$ cat config.mk
export PLATFORM = asap7
export DESIGN_NAME = if_fetch_stage
export DESIGN_NICKNAME = d
export VERILOG_FILES = /design/src/rtl/if_fetch_stage.sv
export SDC_FILE = /design/constraint.sdc
export NUM_CORES = 1
export LEC_CHECK = 0
export ABC_AREA = 1
export BUFFER_PORTS_ARGS = -buffer_cell BUFx2_ASAP7_75t_R
export CAP_MARGIN = 20
export CORE_AREA = 1 1 23.8 14.9
export CORNER = TC
export CTS_CLUSTER_DIAMETER = 20
export DETAILED_ROUTE_END_ITERATION = 16
export DIE_AREA = 0 0 24.8 15.9
export GPL_ROUTABILITY_DRIVEN = 0
export GPL_TIMING_DRIVEN = 1
export MAX_ROUTING_LAYER = M5
export PLACE_DENSITY = 0.62
export SETUP_SLACK_MARGIN = 20.0
export SYNTH_ARGS = -nofsm -noshare
export SYNTH_HDL_FRONTEND = slang
export SYNTH_SLANG_ARGS = --single-unit
$ cat constraint.sdc
# times in ps, capacitances in fF
create_clock -name clk -period 360 [get_ports clk]
set_input_delay 54 -clock clk [delete_from_list [all_inputs] [get_ports clk]]
set_output_delay 54 -clock clk [all_outputs]
set_load 2 [all_outputs]
$ cat src/rtl/if_fetch_stage.sv
// if_fetch_stage: instruction-fetch stage between the PC register and IF/ID.
// Issues one request/grant/response fetch at a time to instruction memory,
// loads the IF/ID register (pc, inst, valid) and returns pc+4 as next PC.
// fetch_busy_o freezes the PC register while a fetch is outstanding or a
// stalled response is parked in the skid buffer.
//
// Optional build macro IF_MISALIGN_TRAP_EN: adds id_misalign_o and turns a
// misaligned non-bubble PC into a valid NOP tagged for a later trap, rather
// than a silent bubble.
//
// state | meaning
// IDLE  | ready to issue a request for pc_i
// WAIT  | request granted, waiting for the response
// HOLD  | response parked in skid buffer while IF/ID is stalled

module if_fetch_stage #(
    parameter logic [31:0] BUBBLE_PC = 32'hFFFF_FF00,
    parameter logic [31:0] NOP_INST  = 32'h0000_0013
) (
    input  logic        clk,
    input  logic        rst,
    input  logic [31:0] pc_i,
    input  logic        stall_i,
    input  logic        flush_i,
    output logic [31:0] npc_o,
    output logic        fetch_busy_o,
    output logic        imem_req_o,
    output logic [31:0] imem_addr_o,
    input  logic        imem_gnt_i,
    input  logic        imem_rvalid_i,
    input  logic [31:0] imem_rdata_i,
    output logic        id_valid_o,
    output logic [31:0] id_pc_o,
    output logic [31:0] id_inst_o
`ifdef IF_MISALIGN_TRAP_EN
    ,
    output logic        id_misalign_o
`endif
);

    typedef enum logic [1:0] {
        S_IDLE = 2'd0,
        S_WAIT = 2'd1,
        S_HOLD = 2'd2
    } state_t;

    state_t      r_state;
    logic        r_drop;
    logic [31:0] r_addr;
    logic [31:0] r_skid;

    logic        w_is_bubble;
    logic        w_misaligned;
    logic        w_req;
    logic        w_id_load;
    logic        w_id_valid_d;
    logic [31:0] w_id_pc_d;
    logic [31:0] w_id_inst_d;
    logic        w_discard;

    // Request qualification and memory-side outputs
    always_comb begin
        w_is_bubble  = (pc_i == BUBBLE_PC);
        w_misaligned = (pc_i[1:0] != 2'b00);
        w_req        = !rst && (r_state == S_IDLE) && !w_is_bubble
                       && !w_misaligned && !flush_i;
        w_discard    = r_drop || flush_i;
    end

    assign npc_o        = pc_i + 32'd4;
    assign imem_req_o   = w_req;
    assign imem_addr_o  = pc_i;
    assign fetch_busy_o = (r_state != S_IDLE) || (w_req && !imem_gnt_i);

    // Decide whether and with what IF/ID is loaded at the next edge
    always_comb begin
        w_id_load    = 1'b0;
        w_id_valid_d = 1'b0;
        w_id_pc_d    = pc_i;
        w_id_inst_d  = NOP_INST;
        case (r_state)
            S_IDLE: begin
                if (flush_i) begin
                    w_id_load = 1'b1;
                end else if (!stall_i && (w_is_bubble || w_misaligned)) begin
                    w_id_load = 1'b1;
`ifdef IF_MISALIGN_TRAP_EN
                    w_id_valid_d = !w_is_bubble;
`endif
                end
            end
            S_WAIT: begin
                if (imem_rvalid_i) begin
                    // A flushed fetch still completes on the bus; its data becomes a bubble
                    if (w_discard) begin
                        w_id_load = 1'b1;
                        w_id_pc_d = r_addr;
                    end else if (!stall_i) begin
                        w_id_load    = 1'b1;
                        w_id_valid_d = 1'b1;
                        w_id_pc_d    = r_addr;
                        w_id_inst_d  = imem_rdata_i;
                    end
                end
            end
            S_HOLD: begin
                if (flush_i) begin
                    w_id_load = 1'b1;
                end else if (!stall_i) begin
                    w_id_load    = 1'b1;
                    w_id_valid_d = 1'b1;
                    w_id_pc_d    = r_addr;
                    w_id_inst_d  = r_skid;
                end
            end
            default: begin
                w_id_load = 1'b0;
            end
        endcase
    end

    // Fetch FSM with registered IF/ID outputs
    always_ff @(posedge clk) begin
        if (rst) begin
            r_state    <= S_IDLE;
            r_drop     <= 1'b0;
            r_addr     <= 32'd0;
            r_skid     <= 32'd0;
            id_valid_o <= 1'b0;
            id_pc_o    <= 32'd0;
            id_inst_o  <= NOP_INST;
        end else begin
            if (w_id_load) begin
                id_valid_o <= w_id_valid_d;
                id_pc_o    <= w_id_pc_d;
                id_inst_o  <= w_id_inst_d;
            end
            case (r_state)
                S_IDLE: begin
                    if (w_req && imem_gnt_i) begin
                        r_addr  <= pc_i;
                        r_drop  <= 1'b0;
                        r_state <= S_WAIT;
                    end
                end
                S_WAIT: begin
                    if (imem_rvalid_i) begin
                        r_drop <= 1'b0;
                        if (!w_discard && stall_i) begin
                            r_skid  <= imem_rdata_i;
                            r_state <= S_HOLD;
                        end else begin
                            r_state <= S_IDLE;
                        end
                    end else if (flush_i) begin
                        r_drop <= 1'b1;
                    end
                end
                S_HOLD: begin
                    if (flush_i || !stall_i) begin
                        r_state <= S_IDLE;
                    end
                end
                default: begin
                    r_state <= S_IDLE;
                end
            endcase
        end
    end

`ifdef IF_MISALIGN_TRAP_EN
    logic w_trap;

    always_comb begin
        w_trap = (r_state == S_IDLE) && !flush_i && !stall_i
                 && w_misaligned && !w_is_bubble;
    end

    // Misalign tag follows every IF/ID load; set only for a trapped PC
    always_ff @(posedge clk) begin
        if (rst) begin
            id_misalign_o <= 1'b0;
        end else if (w_id_load) begin
            id_misalign_o <= w_trap;
        end
    end
`endif

endmodule
==> run summary, run 1 <==
* **sum of overflow across all layers after global routing** 0
* **DP Wirelength** 1950 um
* **MaxCap Viol Count** 0
* **initial core utilization** 34.4%
* **source-to-sink clock delay at the later pin of the worst-skew pair** 79 ps
* **setup ws final** 24.0 ps
* **root buf cell** BUFx8_ASAP7_75t_R
* **startpoint of the lowest-slack register-to-register path** r_state[0]$_SDFFE_PP0P_
* **Syn Area/Cell** 0.121 um^2
* **global-route wire length before repair** 4160 um
* **drt drc** 0
* **overall die width** 24.8 um
* **fraction of M4 tracks used by global routing** 3.10%
* **nets** 1,163
* **signal arrival time at the worst endpoint** 282 ps
* **input/output buffers** 200
* **number of flip-flops and latches in the synthesized netlist** 132
* **M2 track demand over resource** 21.7%
* **clock tree from TritonCTS** done
* **routed via count divided by cell count** 6.92
* **global-route total usage across every layer** 11.0%
* **number of global-route vias before repair** 7,922
* **Mapped Cells** 889
* **sequential area share after synthesis** 35.7%
* **crit-path max FO** 5
* **Pins Over Slew Limit** 0
* **sort of element at the end of the critical path** primary output
* **count of cell types in the netlist** 32
* **start point of the worst min-delay path** pc_i[29]
* **run status** finished, final reports clean
* **ratio of final minimum period to clock period** 93.3%
* **achievable clock frequency** 2.98 GHz
* **Vias** 8,355
* **average wire length per cell after detail routing** 2.28 um
* **RSZ-0062 raised after global routing** yes
* **most utilized layer in the global route result** M2
* **biggest cell delay along the critical path** 45 ps
* **iteration count of the initial detailed-routing pass** 4
* **fin area** 132 um^2
* **Max IR drop VDD** 2.88 mV
* **critical-path cell with the highest stage delay** AND4x2_ASAP7_75t_R
* **Place WS** -0.489 ps
* **Hold Path Class** in2reg
* **setup-violating endpoint count in the final report** 0
* **num rows** 51
* **number of nets still failing antenna checks after routing** 0
* **total buffers and inverters traversed by the critical path** 3
* **I/O pins** 201
* **Period minus WS final** 336 ps
* **remaining max-slew budget at the tightest pin** 42.2%
* **area of the core** 313 um^2
* **final routed wirelength across all metal layers** 2750 um
* **pin count of the biggest net entering global routing** 64
* **dpl cell area** 122 um^2
* **most common cell type on the critical path** NAND3x1_ASAP7_75t_R
* **Reg2Reg Setup Slack** 41 ps
* **reported leakage power** 124 nW
* **Syn. warnings** 1
* **share of cells above drive strength 1** 43.6%
* **Worst Path Class, Setup** in2out
* **crit path launch** pc_i[2]
* **setup skew after layout** 6.36 ps
* **cell count after placement** 1,140
* **data required time at the worst endpoint** 306 ps
* **post-synthesis instance area** 108 um^2
* **sort of element at the start of the critical path** primary input
* **die footprint** 394 um^2
* **Longest Clk Path Bufs** 2
* **starting DRC count in detailed routing** 146
* **post-synthesis net count** 959
* **delay-heaviest family, CP** simple AND/OR/NAND/NOR gates
* **power density normalized to cell area** 9370 nW/um^2
* **CTS Sinks** 132
* **number of failing hold endpoints at the final stage** 0
* **H-tree depth** 4
* **Non-Filler Instances** 1,208
* **Min Hold Slack** 5.51 ps
* **transition time at the pin with the least slew margin** 185 ps
* **overall die height** 15.9 um
* **Layout Area Growth over Synthesis** 22.5%
* **M3 global-route usage** 14.5%
* **clock buffers created by TritonCTS** 17
* **cells along the critical path** BUFx12f > AND2x4 > BUFx3 > AND4x2 > NAND3x1 > NOR3x1 > NAND3x1 > XOR2x2 > BUFx2
* **Clock transition at path regs** 12 ps
* **antenna cells** 0
synthesized netlist by cell type, drive strengths merged:
cell type  instances  area, um^2
NAND3              4       0.642
AND5               3       0.350
AO21              39        3.41
AO22               3       0.394
NOR3               1       0.160
OR3               34        2.97
AND3              14        1.22
AOI21             98        11.4
OR4                1       0.102
OR2                1      0.0875
OA211             32        3.73
AOI22             29        4.23
AND4               6       0.612
NAND2             97        8.66
OA21              63        6.43
DFFHQN           132        38.5
XOR2              27        4.33
NOR2              23        2.07
AND2              40        3.56
INV              147        6.44
BUF               92        8.03
OAI21              3       0.350
routing by layer:
layer / vias up / wire length, um
M7: - / 0
M6: 0 / 0
M5: 0 / 134
M4: 143 / 230
M3: 486 / 1120
M2: 4472 / 1270
M1: 3254 / -
cell type report:
| type | count | area (um^2) |
|---|---|---|
| tap | 102 | 2.97 |
| clock inverter | 5 | 0.394 |
| fill | 1636 | 181 |
| sequential | 132 | 38.5 |
| multi-input combinational | 518 | 55.0 |
| timing repair buffer | 277 | 21.9 |
| clock buffer | 27 | 6.79 |
| inverter | 147 | 6.47 |
cells in the final DEF (no fill, tap or decap), drive strengths merged:
| cell | instances |
|---|---|
| AO22 | 3 |
| INV | 152 |
| AND3 | 14 |
| AND2 | 40 |
| XOR2 | 27 |
| OR2 | 1 |
| NAND3 | 4 |
| AND4 | 6 |
| OR3 | 34 |
| OA21 | 63 |
| AO21 | 39 |
| OR4 | 1 |
| AOI22 | 29 |
| DFFHQN | 132 |
| NOR3 | 1 |
| BUF | 304 |
| AOI21 | 98 |
| AND5 | 3 |
| NAND2 | 97 |
| NOR2 | 23 |
| OA211 | 32 |
| OAI21 | 3 |
final timing paths:
| check | end | cells after the start |
|---|---|---|
| min reg2reg | r_addr[0]$_SDFFE_PP0P_ | 2 |
| min | r_addr[29]$_SDFFE_PP0P_ | 2 |
| max reg2reg | id_pc_o[12]$_SDFFE_PP0P_ | 8 |
| max | npc_o[31] | 9 |
state kept, by name, summed over array words and instances (netlist names):
| name | cells |
|---|---|
| r_addr | 32 |
| r_drop | 1 |
| id_valid_o | 1 |
| r_skid | 32 |
| id_inst_o | 32 |
| r_state | 2 |
| id_pc_o | 32 |
per-stage QoR:
| step | setup TNS (ps) | total power [mW] | util, % |
|---|---|---|---|
| 2_1_floorplan | 0 | 0.585 | - |
| 3_3_place_gp | 0 | 0.641 | 38.8 |
| 3_5_place_dp | -0.489 | 0.640 | 38.8 |
| 4_1_cts | 0 | 1.24 | 42.1 |
| 5_1_grt | 0 | 1.27 | 42.2 |
| 6_report | 0 | 1.24 | 42.2 |
power breakdown:
group	switching, mW	internal [mW]
sequential	0.00812	0.453
clock	0.208	0.393
combinational	0.0950	0.0787
cell families after synthesis:
logic type,after synthesis,synth area share [%]
buffers and inverters,239,13.4
AO/OA/AOI/OAI,267,27.8
XOR/XNOR,27,4.02
AND/OR/NAND/NOR,224,19.0
flip-flops,132,35.7
repair_timing:
item                       in CTS  in global routing
cloned                          0                  0
setup endpoints to repair      13                 10
pin swaps                       6                  5
hold buffers                   30                  0
hold endpoints to repair       30                  0
setup buffers                   4                  2
resized for setup              12                  3
(Power assumes the default switching activity.)
==> run 2, diff against run 1 <==
--- a/config.mk
+++ b/config.mk
@@ -17,7 +17,7 @@
 export GPL_TIMING_DRIVEN = 1
 export MAX_ROUTING_LAYER = M5
 export PLACE_DENSITY = 0.62
-export SETUP_SLACK_MARGIN = 20.0
+export RECOVER_POWER = 100
 export SYNTH_ARGS = -nofsm -noshare
 export SYNTH_HDL_FRONTEND = slang
 export SYNTH_SLANG_ARGS = --single-unit
==> run summary, run 2 (synthesized netlist as in run 1, its figures left out) <==
* **signal arrival time at the worst endpoint** 296 ps, +14 ps
* **utilization after layout** 41.8%, -0.36 points
* **global-route wire length before repair** 4160 um, about the same
* **number of inserted filler cells in the final layout** 1,645, +0.55%
* **Hold Path Class** in2reg
* **I/O pins** 201, unchanged
* **Max IR drop VDD** 2.88 mV, about the same
* **H-tree depth** 4, unchanged
* **root buf cell** BUFx8_ASAP7_75t_R
* **reported leakage power** 121 nW, -2.2%
* **RSZ-0062 raised after global routing** no
* **MaxCap Viol Count** 0, unchanged
* **sort of element at the end of the critical path** primary output
* **average wire length per cell after detail routing** 2.28 um, -0.12%
* **nets** 1,160, -0.26%
* **CTS Sinks** 132, unchanged
* **number of nets still failing antenna checks after routing** 0, unchanged
* **overall die height** 15.9 um, unchanged
* **share of total power consumed by net switching** 25.2%, about the same
* **starting DRC count in detailed routing** 131, -10%
* **transition time at the pin with the least slew margin** 213 ps, +27.5 ps
* **Period minus WS final** 350 ps, +13.8 ps
* **initial core utilization** 34.4%, unchanged
* **num rows** 51, unchanged
* **power density normalized to cell area** 9430 nW/um^2, +0.63%
* **Pins Over Slew Limit** 0, unchanged
* **ratio of final minimum period to clock period** 97.2%, +3.8 points
* **clock buffers created by TritonCTS** 17, unchanged
* **Flop pwr share** 37.4%, about the same
* **cells along the critical path** BUFx2 > AND2x4 > BUFx3 > AND4x2 > NAND3x1 > NOR3x1 > NAND3x1 > XOR2x2 > BUFx2
* **Vias** 8,341, -0.17%
* **critical-path cell with the highest stage delay** AND4x2_ASAP7_75t_R
* **internal power component** 0.923 mW, -0.26%
* **data required time at the worst endpoint** 306 ps, about the same
* **share of cells above drive strength 1** 43.2%, -0.33 points
* **overall power** 1.23 mW, -0.23%
* **power spent charging and discharging nets** 0.311 mW, -0.16%
* **sort of element at the start of the critical path** primary input
* **proportion of power drawn by combinational gates** 13.9%, -0.2 points
* **number of global-route vias before repair** 7,909, -0.16%
* **run status** finished, final reports clean
* **routed via count divided by cell count** 6.92, about the same
* **DP Wirelength** 1950 um, unchanged
* **antenna cells** 0, unchanged
* **number of failing hold endpoints at the final stage** 0, unchanged
* **global-route total usage across every layer** 11.0%, -0.011 points
* **most frequent standard cell in the layout excluding fill and tap cells** BUFx2_ASAP7_75t_R
* **summed negative setup slack over all endpoints** 0 ps, unchanged
* **Non-Filler Instances** 1,205, -0.25%
* **Clock transition at path regs** 12 ps, about the same
* **Longest Clk Path Bufs** 2, unchanged
* **drt drc** 0, unchanged
* **die footprint** 394 um^2, unchanged
* **Clock power frac** 48.7%, about the same
* **delay-heaviest family, CP** simple AND/OR/NAND/NOR gates
* **biggest cell delay along the critical path** 45 ps, about the same
* **clock tree from TritonCTS** done
* **setup skew after layout** 6.27 ps, -0.0891 ps
* **total buffers and inverters traversed by the critical path** 3, unchanged
* **input/output buffers** 200, unchanged
* **commonest cells after routing, fill and taps aside** 253 x BUFx2_ASAP7_75t_R, 146 x INVx1_ASAP7_75t_R, 132 x DFFHQNx1_ASAP7_75t_R, 98 x AOI21x1_ASAP7_75t_R, 93 x NAND2x1_ASAP7_75t_R
* **iteration count of the initial detailed-routing pass** 4, unchanged
* **final routed wirelength across all metal layers** 2740 um, -0.36%
* **sum of overflow across all layers after global routing** 0, unchanged
* **overall die width** 24.8 um, unchanged
* **setup-violating endpoint count in the final report** 0, unchanged
* **area of the core** 313 um^2, unchanged
* **pin count of the biggest net entering global routing** 64, unchanged
* **cell count after placement** 1,140, unchanged
* **achievable clock frequency** 2.86 GHz, -3.9%
* **source-to-sink clock delay at the later pin of the worst-skew pair** 79 ps, about the same
* **crit-path max FO** 5, unchanged
* **Layout Area Growth over Synthesis** 21.5%
* **Min Hold Slack** 5.43 ps, -0.0765 ps
* **remaining max-slew budget at the tightest pin** 33.6%, -8.6 points
* **Worst Path Class, Setup** in2out
==> run 2: power by group through the flow <==
stage / combinational [mW] / sequential [mW] / clock, mW
final: 0.171 / 0.462 / 0.601
after global routing: 0.180 / 0.462 / 0.623
after global placement: 0.168 / 0.473 / 0
after floorplan: 0.113 / 0.472 / 0
after detailed placement: 0.168 / 0.473 / 0
after CTS: 0.174 / 0.462 / 0.608
==> run 2: routing by layer <==
metal	wire length, um	global-route usage (%)	vias to the layer above	part of all wire (%)
M1	-	-	3248	-
M2	1260	21.7	4454	46
M3	1120	14.5	499	41
M4	236	3.11	140	8.6
M5	131	2.39	0	4.8
M6	0	-	0	0
M7	0	-	-	0
==> run 2: worst register-to-register path: stages (launching register included) <==
cell and delay (ps):
DFFHQNx1_ASAP7_75t_R 54, INVx1_ASAP7_75t_R 16, OR3x1_ASAP7_75t_R 34, BUFx2_ASAP7_75t_R 61
NOR2x1_ASAP7_75t_R 23, BUFx2_ASAP7_75t_R 73, OA211x2_ASAP7_75t_R 64
==> run 2: through the flow <==
step                worst slack, ps  cell area [um^2]
CTS                            1.56               131
global placement               5.25               122
global route                   2.60               131
detailed placement           -0.489               122
floorplan                      54.0               108
finish                         10.2               131
==> run 2: layout make-up <==
class                           instances  area [um^2]  area share, %
Multi-Input combinational cell        518         54.9           42.0
Inverter                              147         6.46           4.94
Clock buffer                           27         6.79           5.19
Sequential cell                       132         38.5           29.4
Timing Repair Buffer                  274         20.8           15.9
Clock inverter                          5        0.394          0.301
Tap cell                              102         2.97           2.27
==> run 2: final timing paths <==
path,from,endpoint,slack (ps),cells after the start
worst max register to register,r_drop$_SDFFE_PP0P_,r_skid[10]$_SDFFE_PP0P_,20,6
worst min register to register,r_addr[0]$_SDFFE_PP0P_,r_addr[0]$_SDFFE_PP0P_,60,2
worst max-delay path,pc_i[2],npc_o[31],10,9
worst min-delay path,pc_i[29],r_addr[29]$_SDFFE_PP0P_,5,2
==> run 2: what timing repair did <==
item	in CTS	in global routing
hold buffers	29	0
resized for setup	2	2
setup buffers	3	1
pin swaps	4	4
endpoints found under the setup margin	1	8
endpoints found under the hold margin	29	0
